==> config.mk <==
export PLATFORM = asap7
export DESIGN_NAME = id_ex_stage
export DESIGN_NICKNAME = d
export VERILOG_FILES = /design/src/rtl/id_ex_stage_pkg.sv /design/src/rtl/id_ex_stage_load_use_detect.sv /design/src/rtl/id_ex_stage.sv
export SDC_FILE = /design/constraint.sdc
export NUM_CORES = 1
export LEC_CHECK = 0
export ABC_AREA = 1
export BUFFER_PORTS_ARGS = -buffer_cell BUFx2_ASAP7_75t_R
export CAP_MARGIN = 20
export CORE_UTILIZATION = 49
export CORNER = WC
export CTS_BUF_LIST = BUFx8_ASAP7_75t_R
export CTS_CLUSTER_SIZE = 14
export DETAILED_ROUTE_END_ITERATION = 6
export MAX_ROUTING_LAYER = M5
export PLACE_DENSITY = 0.84
export SYNTH_ARGS = -nofsm -noshare
export SYNTH_HDL_FRONTEND = slang
export SYNTH_SLANG_ARGS = --single-unit
==> constraint.sdc <==
# times in ps, capacitances in fF
create_clock -name clk -period 420 [get_ports clk]
set_input_delay 84 -clock clk [delete_from_list [all_inputs] [get_ports clk]]
set_output_delay 84 -clock clk [all_outputs]
set_load 0.5 [all_outputs]
==> src/rtl/id_ex_stage_pkg.sv <==
// -----------------------------------------------------------------------------
// id_ex_stage_pkg
//   Shared definitions for the ID/EX pipeline register and its hazard logic.
//   Holds the width of the packed control vector, the bit positions of every
//   control field inside that vector, and the bubble control value.
//
//   Control vector layout (CTRL_W = 8):
//     [0]   reg_write
//     [1]   mem_read
//     [2]   mem_write
//     [3]   mem_to_reg
//     [4]   alu_src
//     [7:5] alu_op
// -----------------------------------------------------------------------------
package id_ex_stage_pkg;

  localparam int CTRL_W = 8;

  localparam int CTRL_REG_WRITE  = 0;
  localparam int CTRL_MEM_READ   = 1;
  localparam int CTRL_MEM_WRITE  = 2;
  localparam int CTRL_MEM_TO_REG = 3;
  localparam int CTRL_ALU_SRC    = 4;
  localparam int CTRL_ALU_OP     = 5;
  localparam int CTRL_ALU_OP_W   = 3;

  // A bubble carries no side effects: every control bit is low.
  localparam logic [CTRL_W-1:0] CTRL_NOP = '0;

endpackage

==> src/rtl/id_ex_stage_load_use_detect.sv <==
// -----------------------------------------------------------------------------
// load_use_detect
//   Purely combinational load-use hazard detector. Flags the case where the
//   instruction in EX is a load whose destination is read by the instruction
//   in ID, so that ID must wait one cycle for the loaded value.
//
//   Ports:
//     i_ex_valid     EX holds a real instruction
//     i_ex_mem_read  EX instruction is a load
//     i_ex_rd        EX destination register
//     i_id_valid     ID holds a real instruction
//     i_id_uses_rs1  ID instruction reads rs1
//     i_id_uses_rs2  ID instruction reads rs2
//     i_id_rs1       ID source register 1
//     i_id_rs2       ID source register 2
//     o_load_use     hazard present
// -----------------------------------------------------------------------------
module load_use_detect (
  input  logic       i_ex_valid,
  input  logic       i_ex_mem_read,
  input  logic [4:0] i_ex_rd,
  input  logic       i_id_valid,
  input  logic       i_id_uses_rs1,
  input  logic       i_id_uses_rs2,
  input  logic [4:0] i_id_rs1,
  input  logic [4:0] i_id_rs2,
  output logic       o_load_use
);

  logic w_ex_is_load;
  logic w_rs1_hit;
  logic w_rs2_hit;

  // x0 is hard-wired zero, so a load targeting it never creates a dependence.
  assign w_ex_is_load = i_ex_valid & i_ex_mem_read & (i_ex_rd != 5'd0);
  assign w_rs1_hit    = i_id_uses_rs1 & (i_id_rs1 == i_ex_rd);
  assign w_rs2_hit    = i_id_uses_rs2 & (i_id_rs2 == i_ex_rd);
  assign o_load_use   = w_ex_is_load & i_id_valid & (w_rs1_hit | w_rs2_hit);

endmodule

==> src/rtl/id_ex_stage.sv <==
// -----------------------------------------------------------------------------
// id_ex_stage
//   ID/EX pipeline register with load-use stall generation and a
//   write-back-to-decode register bypass. Each cycle it either captures the
//   decoded instruction, or loads a bubble (flush or load-use), or clears on
//   reset. The ex_* outputs drive the EX stage and the forwarding unit.
//
//   Optional feature macro: HAZARD_STATS_EN
//     When defined, adds 32-bit stall_count / flush_count outputs.
//
//   Ports:
//     clk, reset (sync, active-low)
//     id_*        decoded instruction from ID
//     wb_*        write-back port used for the same-cycle register bypass
//     flush       EX redirected the front end
//     stall_if_id hold PC and IF/ID this cycle
//     ex_*        registered instruction for EX
//     stall_count, flush_count (HAZARD_STATS_EN only)
// -----------------------------------------------------------------------------
module id_ex_stage #(
  parameter int XLEN   = 32,
  parameter int CTRL_W = id_ex_stage_pkg::CTRL_W
) (
  input  logic              clk,
  input  logic              reset,
  input  logic              id_valid,
  input  logic [XLEN-1:0]   id_pc,
  input  logic [4:0]        id_rs1,
  input  logic [4:0]        id_rs2,
  input  logic [4:0]        id_rd,
  input  logic              id_uses_rs1,
  input  logic              id_uses_rs2,
  input  logic [XLEN-1:0]   id_rs1_data,
  input  logic [XLEN-1:0]   id_rs2_data,
  input  logic [XLEN-1:0]   id_imm,
  input  logic [CTRL_W-1:0] id_ctrl,
  input  logic              wb_reg_write,
  input  logic [4:0]        wb_rd,
  input  logic [XLEN-1:0]   wb_data,
  input  logic              flush,
  output logic              stall_if_id,
  output logic              ex_valid,
  output logic [XLEN-1:0]   ex_pc,
  output logic [XLEN-1:0]   ex_imm,
  output logic [XLEN-1:0]   ex_rs1_data,
  output logic [XLEN-1:0]   ex_rs2_data,
  output logic [4:0]        ex_rs1,
  output logic [4:0]        ex_rs2,
  output logic [4:0]        ex_rd,
  output logic [CTRL_W-1:0] ex_ctrl,
  output logic              ex_reg_write,
  output logic              ex_mem_read
`ifdef HAZARD_STATS_EN
  ,
  output logic [31:0]       stall_count,
  output logic [31:0]       flush_count
`endif
);

  import id_ex_stage_pkg::*;

  logic              r_ex_valid;
  logic [XLEN-1:0]   r_ex_pc;
  logic [XLEN-1:0]   r_ex_imm;
  logic [XLEN-1:0]   r_ex_rs1_data;
  logic [XLEN-1:0]   r_ex_rs2_data;
  logic [4:0]        r_ex_rs1;
  logic [4:0]        r_ex_rs2;
  logic [4:0]        r_ex_rd;
  logic [CTRL_W-1:0] r_ex_ctrl;

  logic              w_load_use;
  logic              w_bubble;
  logic [XLEN-1:0]   w_rs1_data;
  logic [XLEN-1:0]   w_rs2_data;

  // Register file is written at the end of WB, so a read in the same cycle
  // returns the stale value; take the WB result instead. x0 is never bypassed.
  function automatic logic [XLEN-1:0] bypass(
    input logic            wr_en,
    input logic [4:0]      wr_rd,
    input logic [XLEN-1:0] wr_data,
    input logic [4:0]      rd_idx,
    input logic [XLEN-1:0] rd_data
  );
    if (wr_en && (wr_rd != 5'd0) && (wr_rd == rd_idx)) return wr_data;
    return rd_data;
  endfunction

  load_use_detect u_load_use_detect (
    .i_ex_valid    (r_ex_valid),
    .i_ex_mem_read (r_ex_ctrl[CTRL_MEM_READ]),
    .i_ex_rd       (r_ex_rd),
    .i_id_valid    (id_valid),
    .i_id_uses_rs1 (id_uses_rs1),
    .i_id_uses_rs2 (id_uses_rs2),
    .i_id_rs1      (id_rs1),
    .i_id_rs2      (id_rs2),
    .o_load_use    (w_load_use)
  );

  // A flush discards the ID instruction upstream, so holding it would be wrong.
  assign stall_if_id = w_load_use & ~flush;
  assign w_bubble    = flush | w_load_use;

  assign w_rs1_data = bypass(wb_reg_write, wb_rd, wb_data, id_rs1, id_rs1_data);
  assign w_rs2_data = bypass(wb_reg_write, wb_rd, wb_data, id_rs2, id_rs2_data);

  // ---- ID -> EX register boundary ----
  // Reset and bubble both produce the all-zero state.
  always_ff @(posedge clk) begin
    if (!reset || w_bubble) begin
      r_ex_valid    <= 1'b0;
      r_ex_pc       <= '0;
      r_ex_imm      <= '0;
      r_ex_rs1_data <= '0;
      r_ex_rs2_data <= '0;
      r_ex_rs1      <= 5'd0;
      r_ex_rs2      <= 5'd0;
      r_ex_rd       <= 5'd0;
      r_ex_ctrl     <= CTRL_NOP;
    end else begin
      r_ex_valid    <= id_valid;
      r_ex_pc       <= id_pc;
      r_ex_imm      <= id_imm;
      r_ex_rs1_data <= w_rs1_data;
      r_ex_rs2_data <= w_rs2_data;
      // Unused source fields are zeroed so the forwarding unit cannot match them.
      r_ex_rs1      <= id_uses_rs1 ? id_rs1 : 5'd0;
      r_ex_rs2      <= id_uses_rs2 ? id_rs2 : 5'd0;
      r_ex_rd       <= id_rd;
      r_ex_ctrl     <= id_valid ? id_ctrl : CTRL_NOP;
    end
  end

  assign ex_valid     = r_ex_valid;
  assign ex_pc        = r_ex_pc;
  assign ex_imm       = r_ex_imm;
  assign ex_rs1_data  = r_ex_rs1_data;
  assign ex_rs2_data  = r_ex_rs2_data;
  assign ex_rs1       = r_ex_rs1;
  assign ex_rs2       = r_ex_rs2;
  assign ex_rd        = r_ex_rd;
  assign ex_ctrl      = r_ex_ctrl;
  assign ex_reg_write = r_ex_ctrl[CTRL_REG_WRITE];
  assign ex_mem_read  = r_ex_ctrl[CTRL_MEM_READ];

`ifdef HAZARD_STATS_EN
  logic [31:0] r_stall_count;
  logic [31:0] r_flush_count;

  // ---- hazard statistics ----
  always_ff @(posedge clk) begin
    if (!reset) begin
      r_stall_count <= 32'd0;
      r_flush_count <= 32'd0;
    end else begin
      if (stall_if_id) r_stall_count <= r_stall_count + 32'd1;
      if (flush)       r_flush_count <= r_flush_count + 32'd1;
    end
  end

  assign stall_count = r_stall_count;
  assign flush_count = r_flush_count;
`endif

endmodule

==> impl_metrics.env, run 1 <==
export IMPL_nets=1264
export IMPL_yosys_area_share_xor_xnor=0.03565
export IMPL_holdCritStartpoint="id_imm[27]"
export IMPL_violations="setup timing"
export IMPL_row_count=49
export IMPL_holdWs_ps=14.12
export IMPL_finalSetupViolations=93
export IMPL_rsz0062_at_grt="true"
export IMPL_place_hpwl_um=1817
export IMPL_holdPathStages=2
export IMPL_holdCritPathClass="input port to flop"
export IMPL_cts_root_buf="BUFx8"
export IMPL_io_pins=350
export IMPL_synth_fa_ha_area_frac=0
export IMPL_synth_comb_area_leader="simple AND/OR/NAND/NOR gates"
export IMPL_grt_total_usage=0.1453
export IMPL_synthesis_instances=692
export IMPL_reg2regPathDepth=9
export IMPL_crit_family="flip-flops"
export IMPL_cp_num_buf_inv=2
export IMPL_final_cells=1180
export IMPL_endpoint_kind="output port"
export IMPL_wl_per_cell_um=1.934
export IMPL_internal_power_uw=538.9
export IMPL_finalClockSkew_ps=6.727
export IMPL_status="complete, but fails checks"
export IMPL_ys_seq_area_frac=0.4926
export IMPL_postRouteAntennaNets=0
export IMPL_fillers=867
export IMPL_drc=0
export IMPL_portBuffers=349
export IMPL_hold_viol_final=0
export IMPL_cts_sinks=152
export IMPL_dr_pass1_iters=4
export IMPL_fin_ws_ps=-61.27
export IMPL_cts_tree="done"
export IMPL_crit_arrival_ps=397
export IMPL_yosysTopAreaCellShare=0.4926
export IMPL_switching_share=0.2563
export IMPL_ys_warn_count=1
export IMPL_seq_area_sq_um=44.32
export IMPL_ff2ff_setup_slack_ps=-20
export IMPL_crit_path_max_fanout=4
export IMPL_fp_dieH_um=15.55
export IMPL_ir_worst_vdd_uv=2470
export IMPL_crit_path_cell_trace="XOR2x2 > NAND2x1 > NOR3x1 > OAI21x1 > BUFx6f > NOR2x2 > BUFx3"
export IMPL_path_depth=7
export IMPL_cts_path_max_buffers=2
export IMPL_wl_m2_um=732
export IMPL_critPathLaunch="ex_rd[1]$_SDFF_PP0_"
export IMPL_synth_compound_area_frac=0.08686
export IMPL_areaGrowthSynthToFinish_pct=37.94
export IMPL_maxCapViolCount=0
export IMPL_vias=6874
export IMPL_antenna_cells=0
export IMPL_grt_pass1_wl_um=3383
export IMPL_cts_buffers=17
export IMPL_wl_m4_um=366
export IMPL_multi_input_area_sq_um=33.11
export IMPL_routed_via_density=5.825
export IMPL_drt_wl_total_um=2282
export IMPL_syn_area_sq_um=89.97
export IMPL_core_area_sq_um=178.6
export IMPL_post_route_period_util=1.146
export IMPL_seq_power_share=0.488
export IMPL_place_inst=1131
export IMPL_crit_required_ps=336
export IMPL_layout_commonest_cell="BUFx2"
export IMPL_clk_pin_slew_worst_paths_ps=29
export IMPL_worstMarginPinSlew_ps=154.4
export IMPL_m3_length_um=972
export IMPL_critical_path_max_stage_delay_ps=102
export IMPL_fmax_mhz=2078
export IMPL_p_per_area_mw_per_mm2=5855
export IMPL_rr_startpoint="ex_rd[1]$_SDFF_PP0_"
export IMPL_fp_dieW_um=15.55
export IMPL_postCtsHoldBufs=0
export IMPL_grt_max_degree=73
export IMPL_fin_crit_ps=481.3
export IMPL_cpMaxStageDelayCell="DFFHQNx1"
export IMPL_synth_simple_gate_area_share=0.2431
export IMPL_slew_headroom=0.5174
export IMPL_layout_drive_gt1_share=0.4159
export IMPL_gp_congestion=0.6815
export IMPL_ys_types=23
export IMPL_p_sw_uw=186.2
export IMPL_insertion_delay_ps=91
export IMPL_initial_core_util=0.5038
export IMPL_die_area_sq_um=241.8
export IMPL_power_frac_comb=0.133
export IMPL_syn_area_per_cell_sq_um=0.1300
export IMPL_synth_seq_cells=152
export IMPL_synth_top_cell_by_area="DFFHQNx1"
export IMPL_leakagePower_nw=1556
export IMPL_overflow=0
export IMPL_clockPowerShare=0.379
export IMPL_critPathLaunchType="flop"
export IMPL_crit_type="flop to output port"
export IMPL_syn_nets=887
export IMPL_drt_iter0_drc=64
export IMPL_layout_common_cells="BUFx2 (363), INVx1 (174), DFFHQNx1 (152), NAND2x1 (136), AND3x1 (71)"
export IMPL_slew_violations=0
export IMPL_grt_pass1_vias=6738
export IMPL_htree_levels=4
export IMPL_netlist_top_cells_area="DFFHQNx1 (49%), NAND2x1 (13%), AOI21x1 (8.6%)"
==> state kept, by name, summed over array words and instances, names as in the netlist <==
name	cells
ex_ctrl	8
ex_imm	32
ex_pc	32
ex_rd	5
ex_rs1	5
ex_rs1_data	32
ex_rs2	5
ex_rs2_data	32
ex_valid	1
==> layout make-up <==
| class | count | area share |
|---|---|---|
| clock inverters | 13 | 0.01774 |
| multi-input cells | 330 | 0.2668 |
| clock buffers | 19 | 0.02679 |
| well taps | 98 | 0.02303 |
| flip-flops and latches | 152 | 0.3571 |
| repair buffers | 393 | 0.2466 |
| inverters | 175 | 0.06191 |
==> through the flow <==
stage	power, mW	util	TNS [ps]	cell area [sq um]	setup slack (ps)
6_report	0.7267	0.6949	-1050	124.1	-61.27
5_1_grt	0.7441	0.6949	-2498	124.1	-77.17
2_1_floorplan	0.4136	-	0	89.97	15.84
4_1_cts	0.7291	0.6883	-56.04	122.9	-56.04
3_3_place_gp	0.4607	0.6528	0	116.6	1.360
3_5_place_dp	0.4616	0.6528	-23.95	116.6	-5.184
==> final timing paths <==
kind / end
worst max-delay path: stall_if_id
worst min-delay path: ex_imm[27]$_SDFF_PP0_
worst max register to register: ex_rs2_data[26]$_SDFF_PP0_
worst min register to register: ex_pc[3]$_SDFF_PP0_
==> repair_timing <==
item                                   4_1_cts  5_1_grt
gates cloned                                 0        5
resized for setup                            4        7
setup buffers                                9        4
endpoints found under the hold margin        0        0
pin swaps                                    8        7
setup endpoints to repair                    1      110
==> synthesized netlist by cell type <==
library cell,n
INVx1,174
DFFHQNx1,152
NAND2x1,136
AND3x1,71
AOI21x1,66
NOR2x1,25
XOR2x2,18
BUFx2,12
BUFx12f,7
BUFx8,7
BUFx4f,5
BUFx3,3
NOR3x1,3
BUFx6f,2
NAND3x1,2
XNOR2x2,2
AND2x4,1
AND4x1,1
INVx3,1
NAND2x2,1
NAND3x2,1
OAI21x1,1
OR3x1,1
==> logic make-up (layout without fill, tap and decap cells) <==
family                 after synthesis  in the layout
XOR/XNOR                            20             20
buffers and inverters              211            600
flip-flops                         152            152
AO/OA/AOI/OAI                       67             67
AND/OR/NAND/NOR                    242            243
==> power by group through the flow <==
stage	logic, mW	clock network, mW	registers, mW
detailed placement	0.0954	0	0.366
global placement	0.0947	0	0.366
finish	0.0965	0.275	0.355
global route	0.102	0.287	0.355
floorplan	0.0479	0	0.366
CTS	0.0965	0.278	0.355
==> per-layer routing <==
| metal | global-route usage | share of wire |
|---|---|---|
| M5 | 0.06265 | 0.092 |
| M3 | 0.2044 | 0.43 |
| M2 | 0.2104 | 0.32 |
| M7 | - | 0 |
| M6 | - | 0 |
| M4 | 0.07727 | 0.16 |
(Power assumes the default switching activity.)
==> run 2, diff against run 1 <==
--- a/config.mk
+++ b/config.mk
@@ -6,7 +6,7 @@
 export NUM_CORES = 1
 export LEC_CHECK = 0
 export ABC_AREA = 1
-export BUFFER_PORTS_ARGS = -buffer_cell BUFx2_ASAP7_75t_R
+export BUFFER_PORTS_ARGS = -buffer_cell BUFx3_ASAP7_75t_R
 export CAP_MARGIN = 20
 export CORE_UTILIZATION = 49
 export CORNER = WC
==> run 2 against run 1 <==
The flow still finishes with violations (setup timing). Clock-buffer cell count down 2. Fmax up 0.48%. Routed wire length down 0.79%. Largest cell class unchanged. Highest routed layer unchanged.
==> impl_metrics.env, run 2 (synthesized netlist as in run 1, its figures left out) <==
export IMPL_fp_dieW_um=15.55
export IMPL_wl_per_cell_um=1.945
export IMPL_fp_dieH_um=15.55
export IMPL_seq_power_share=0.482
export IMPL_violations="setup timing"
export IMPL_internal_power_uw=542.4
export IMPL_cts_tree="done"
export IMPL_gp_congestion=0.6577
export IMPL_drc=0
export IMPL_grt_total_usage=0.1468
export IMPL_htree_levels=4
export IMPL_multi_input_area_sq_um=33.37
export IMPL_die_area_sq_um=241.8
export IMPL_finalClockSkew_ps=6.755
export IMPL_ir_worst_vdd_uv=2550
export IMPL_finalSetupViolations=2
export IMPL_endpoint_kind="output port"
export IMPL_fmax_mhz=2088
export IMPL_holdCritPathClass="input port to flop"
export IMPL_p_sw_uw=191.5
export IMPL_initial_core_util=0.5038
export IMPL_switching_share=0.2603
export IMPL_placed_cell_area_sq_um=121.0
export IMPL_status="complete, but fails checks"
export IMPL_cts_path_max_buffers=2
export IMPL_drt_wl_total_um=2264
export IMPL_crit_path_cell_trace="XOR2x2 > NAND2x1 > NOR3x1 > OAI21x1 > BUFx6f > NOR2x1 > BUFx3"
export IMPL_layout_drive_gt1_share=0.4090
export IMPL_fin_crit_ps=479.0
export IMPL_post_route_period_util=1.140
export IMPL_fin_area_sq_um=128.3
export IMPL_grt_max_degree=38
export IMPL_grt_pass1_vias=6704
export IMPL_areaGrowthSynthToFinish_pct=42.65
export IMPL_leakagePower_nw=1755
export IMPL_fin_ws_ps=-59.00
export IMPL_portBuffers=349
export IMPL_layout_common_cells="BUFx3 (352), INVx1 (174), DFFHQNx1 (152), NAND2x1 (135), AND3x1 (71)"
export IMPL_hold_viol_final=0
export IMPL_crit_path_max_fanout=4
export IMPL_clk_pin_slew_worst_paths_ps=29
export IMPL_fillers=869
export IMPL_crit_required_ps=336
export IMPL_clockPowerShare=0.369
export IMPL_rsz0062_at_grt="true"
export IMPL_cpMaxStageDelayCell="DFFHQNx1"
export IMPL_place_ws_ps=-15.32
export IMPL_vias=6694
export IMPL_insertion_delay_ps=91
export IMPL_io_pins=350
export IMPL_critical_path_max_stage_delay_ps=103
export IMPL_overflow=0
export IMPL_dr_pass1_iters=2
export IMPL_power_frac_comb=0.149
export IMPL_postRouteAntennaNets=0
export IMPL_postLayoutCoreUtil=0.7186
export IMPL_slew_violations=0
export IMPL_p_per_area_mw_per_mm2=5732
export IMPL_critPathLaunchType="flop"
export IMPL_maxCapViolCount=0
export IMPL_finalPower_uw=735.7
export IMPL_grt_pass1_wl_um=3393
export IMPL_place_hpwl_um=1855
export IMPL_nets=1248
export IMPL_cts_sinks=152
export IMPL_cts_buffers=17
export IMPL_row_count=49
export IMPL_worstMarginPinSlew_ps=189.2
export IMPL_antenna_cells=0
export IMPL_layout_commonest_cell="BUFx3"
export IMPL_slew_headroom=0.4088
export IMPL_drt_iter0_drc=119
export IMPL_cts_root_buf="BUFx8"
export IMPL_routed_via_density=5.751
export IMPL_core_area_sq_um=178.6
export IMPL_crit_arrival_ps=395
export IMPL_crit_type="flop to output port"
export IMPL_seq_area_sq_um=44.32
[run 2: changes by cell type in the layout (fill, tap and decap cells not counted), sizes merged]
cell     previous run  this run
CKINVDC             4         6
BUF               412       394
[run 2: worst paths after layout]
| path | start | to | slack [ps] | depth (start not counted) |
|---|---|---|---|---|
| max reg2reg | ex_rd[1]$_SDFF_PP0_ | ex_imm[13]$_SDFF_PP0_ | -0.8 | 8 |
| min | id_pc[17] | ex_pc[17]$_SDFF_PP0_ | 11 | 2 |
| min reg2reg | ex_valid$_SDFF_PP0_ | ex_imm[3]$_SDFF_PP0_ | 244 | 6 |
| max | ex_rd[1]$_SDFF_PP0_ | stall_if_id | -59 | 7 |
[run 2: worst max-delay path, delay by kind of cell, from the launching register on]
family,cells,cell delay [ps]
DFF,1,103
buffers and inverters,2,59
AOI/OAI and AO/OA,1,29
and+or+nand+nor,3,59
xor gates and xnor gates,1,53
[run 2: layout make-up]
class | instances | share of cell area
Clock buffer | 17 | 0.02317
Clock inverter | 15 | 0.02181
Inverter | 175 | 0.05987
Multi-Input combinational cell | 330 | 0.2600
Sequential cell | 152 | 0.3453
Tap cell | 98 | 0.02227
Timing Repair Buffer | 377 | 0.2675
[run 2: routing by layer]
metal / global-route usage / routed length, um / vias up
M4: 0.08212 / 365 / 204
M2: 0.2108 / 726 / 3212
M7: - / 0 / -
M3: 0.2008 / 949 / 534
M6: - / 0 / 0
M5: 0.06937 / 222 / 0
M1: - / - / 2744
[run 2: power groups by stage]
stage | registers [mW] | clock network (mW) | logic [mW]
after global routing | 0.355 | 0.285 | 0.115
after floorplan | 0.366 | 0 | 0.0479
after detailed placement | 0.366 | 0 | 0.108
after CTS | 0.355 | 0.274 | 0.109
final | 0.355 | 0.272 | 0.109
after global placement | 0.366 | 0 | 0.107
[run 2: timing repair]
item	4_1_cts	5_1_grt
endpoints found under the setup margin	15	135
resized for setup	5	19
hold buffers	0	0
pin swaps	6	2
endpoints found under the hold margin	0	0
gates cloned	1	2
setup buffers	3	0
[run 2: through the flow]
step	instances	setup TNS (ps)	hold WS [ps]
final	1164	-59.80	11.46
after detailed placement	1126	-154.9	112.4
after global placement	1126	-118.1	112.0
after CTS	1162	-114.1	9.461
after floorplan	692	0	87.90
after global routing	1164	-357.4	5.756
==> run 3, diff against run 2 <==
--- a/config.mk
+++ b/config.mk
@@ -8,13 +8,13 @@
 export ABC_AREA = 1
 export BUFFER_PORTS_ARGS = -buffer_cell BUFx3_ASAP7_75t_R
 export CAP_MARGIN = 20
-export CORE_UTILIZATION = 49
+export CORE_UTILIZATION = 44
 export CORNER = WC
 export CTS_BUF_LIST = BUFx8_ASAP7_75t_R
 export CTS_CLUSTER_SIZE = 14
 export DETAILED_ROUTE_END_ITERATION = 6
 export MAX_ROUTING_LAYER = M5
-export PLACE_DENSITY = 0.84
+export PLACE_DENSITY = 0.8
 export SYNTH_ARGS = -nofsm -noshare
 export SYNTH_HDL_FRONTEND = slang
 export SYNTH_SLANG_ARGS = --single-unit
==> constraint.sdc (replaced) <==
# times in ps, capacitances in fF
create_clock -name clk -period 390 [get_ports clk]
set_input_delay 78 -clock clk [delete_from_list [all_inputs] [get_ports clk]]
set_output_delay 78 -clock clk [all_outputs]
set_load 0.5 [all_outputs]
==> run 3 against run 2 <==
The flow still finishes with violations (setup timing). Setup slack worse by 27 ps. Global-route usage down 0.67 points. Register-to-register slack got worse by 56 ps. Final cell count up 6.7%. Utilization fell by 4.4 points. Clock power grew 9.6%. Combinational power increased by 18%. Sequential power rose by 7.6%. Critical path type unchanged. Critical endpoint unchanged. Highest routed layer unchanged.
==> impl_metrics.env, run 3 (synthesized netlist as in run 1, its figures left out) <==
export IMPL_status="complete, but fails checks"
export IMPL_violations="setup timing"
export IMPL_drt_wl_total_um=2583
export IMPL_fin_ws_ps=-86.15
export IMPL_nets=1320
export IMPL_wl_m4_um=461
export IMPL_crit_required_ps=312
export IMPL_postRouteAntennaNets=0
export IMPL_layout_drive_gt1_share=0.4473
export IMPL_holdCritPathClass="input port to flop"
export IMPL_leakagePower_nw=1867
export IMPL_crit_path_max_fanout=3
export IMPL_finalClockSkew_ps=9.872
export IMPL_core_area_sq_um=200.2
export IMPL_maxCapViolCount=0
export IMPL_power_frac_comb=0.159
export IMPL_place_inst=1149
export IMPL_fillers=897
export IMPL_fp_dieH_um=16.30
export IMPL_p_sw_uw=216.2
export IMPL_m3_length_um=1142
export IMPL_layout_commonest_cell="BUFx3"
export IMPL_seq_area_sq_um=44.32
export IMPL_postLayoutCoreUtil=0.6744
export IMPL_cts_sinks=152
export IMPL_portBuffers=349
export IMPL_cts_tree="done"
export IMPL_io_pins=350
export IMPL_crit_arrival_ps=398
export IMPL_multi_input_area_sq_um=33.36
export IMPL_overflow=0
export IMPL_fin_crit_ps=476.1
export IMPL_initial_core_util=0.4495
export IMPL_cts_root_buf="BUFx8"
export IMPL_die_area_sq_um=265.7
export IMPL_p_per_area_mw_per_mm2=5993
export IMPL_seq_power_share=0.472
export IMPL_slew_violations=0
export IMPL_fp_dieW_um=16.30
export IMPL_cp_num_buf_inv=2
export IMPL_drc=0
export IMPL_grt_max_degree=59
export IMPL_htree_levels=4
export IMPL_layout_common_cells="BUFx3 (352), INVx1 (174), DFFHQNx1 (152), NAND2x1 (135), AND3x1 (71)"
export IMPL_final_cells=1242
export IMPL_post_route_period_util=1.221
export IMPL_clk_pin_slew_worst_paths_ps=28
export IMPL_cpMaxStageDelayCell="DFFHQNx1"
export IMPL_finalSetupViolations=153
export IMPL_cts_path_max_buffers=2
export IMPL_antenna_cells=0
export IMPL_fmax_mhz=2100
export IMPL_fin_area_sq_um=135.0
export IMPL_dr_pass1_iters=4
export IMPL_crit_type="flop to output port"
export IMPL_clockPowerShare=0.369
export IMPL_worstMarginPinSlew_ps=142.2
export IMPL_internal_power_uw=590.9
export IMPL_insertion_delay_ps=94
export IMPL_gp_congestion=0.6294
export IMPL_vias=7229
export IMPL_critPathLaunchType="flop"
export IMPL_row_count=52
export IMPL_endpoint_kind="output port"
export IMPL_grt_pass1_wl_um=3509
export IMPL_finalPower_uw=809.0
export IMPL_place_hpwl_um=1907
export IMPL_drt_iter0_drc=99
export IMPL_critical_path_max_stage_delay_ps=99
export IMPL_areaGrowthSynthToFinish_pct=50.03
export IMPL_hold_viol_final=0
export IMPL_cpMostUsedCell="BUFx3"
export IMPL_switching_share=0.2672
export IMPL_grt_total_usage=0.1401
export IMPL_wl_m2_um=817
export IMPL_placed_cell_area_sq_um=122.7
export IMPL_rsz0062_at_grt="true"
export IMPL_crit_path_cell_trace="XOR2x2 > NAND2x1 > NOR3x1 > OAI21x1 > BUFx3 > NOR2x1 > BUFx3"
export IMPL_crit_family="flip-flops"
export IMPL_wl_per_cell_um=2.080
export IMPL_fin_tns_setup_ps=-4252
export IMPL_grt_pass1_vias=6760
export IMPL_ir_worst_vdd_uv=3033
export IMPL_routed_via_density=5.820
export IMPL_slew_headroom=0.5556
export IMPL_cts_buffers=17
==> run 3: changes by cell type in the layout (fill, tap and decap cells not counted), sizes merged <==
| cell | delta |
|---|---|
| NAND2 | +1 |
| BUF | +72 |
| NAND3 | -1 |
| CKINVDC | +1 |
| INV | -1 |
==> run 3: final timing paths <==
kind | startpoint | cells past startpoint | endpoint | slack [ps]
max | ex_rd[2]$_SDFF_PP0_ | 7 | stall_if_id | -86
min | id_pc[15] | 2 | ex_pc[15]$_SDFF_PP0_ | 3
max reg2reg | ex_rd[2]$_SDFF_PP0_ | 9 | ex_rs2_data[5]$_SDFF_PP0_ | -57
min reg2reg | ex_valid$_SDFF_PP0_ | 6 | ex_rd[3]$_SDFF_PP0_ | 230
==> run 3: area by class of cell <==
| type | count | share of cell area |
|---|---|---|
| flip-flops and latches | 152 | 0.3284 |
| repair buffers | 449 | 0.3004 |
| multi-input cells | 330 | 0.2471 |
| inverters | 175 | 0.05692 |
| clock inverters | 15 | 0.02268 |
| well taps | 104 | 0.02247 |
| clock buffers | 17 | 0.02203 |
==> run 3: power groups by stage <==
stage	clock network (mW)	logic, mW	registers (mW)
2_1_floorplan	0	0.0516	0.394
3_3_place_gp	0	0.117	0.394
3_5_place_dp	0	0.118	0.394
4_1_cts	0.299	0.122	0.382
5_1_grt	0.312	0.134	0.382
6_report	0.298	0.129	0.382
==> run 3: metrics by stage <==
step,hold WS (ps),setup WS [ps]
after floorplan,81.88,5.041
after global placement,105.9,-3.041
after detailed placement,106.3,-7.927
after CTS,2.368,-86.70
after global routing,-1.226,-102.5
final,3.427,-86.15
==> run 3: metal layers <==
metal,share of wire,GRT usage
M7,0,-
M6,0,-
M5,0.063,0.04831
M3,0.44,0.1948
M4,0.18,0.08285
M2,0.32,0.2090
==> run 3: worst register-to-register path, delay by kind of cell, from the launching register on <==
kind,cells,stage delay [ps]
xor gates and xnor gates,1,54
buffers and inverters,3,136
DFF,1,99
and+or+nand+nor,3,87
AOI/OAI and AO/OA,2,45
==> run 3: timing repair <==
action / CTS / global route
gates resized for setup: 21 / 13
hold buffers: 0 / 44
cloned: 8 / 3
hold endpoints to repair: 0 / 44
pin swaps: 25 / 2
setup endpoints to repair: 99 / 153
setup buffers: 4 / 2
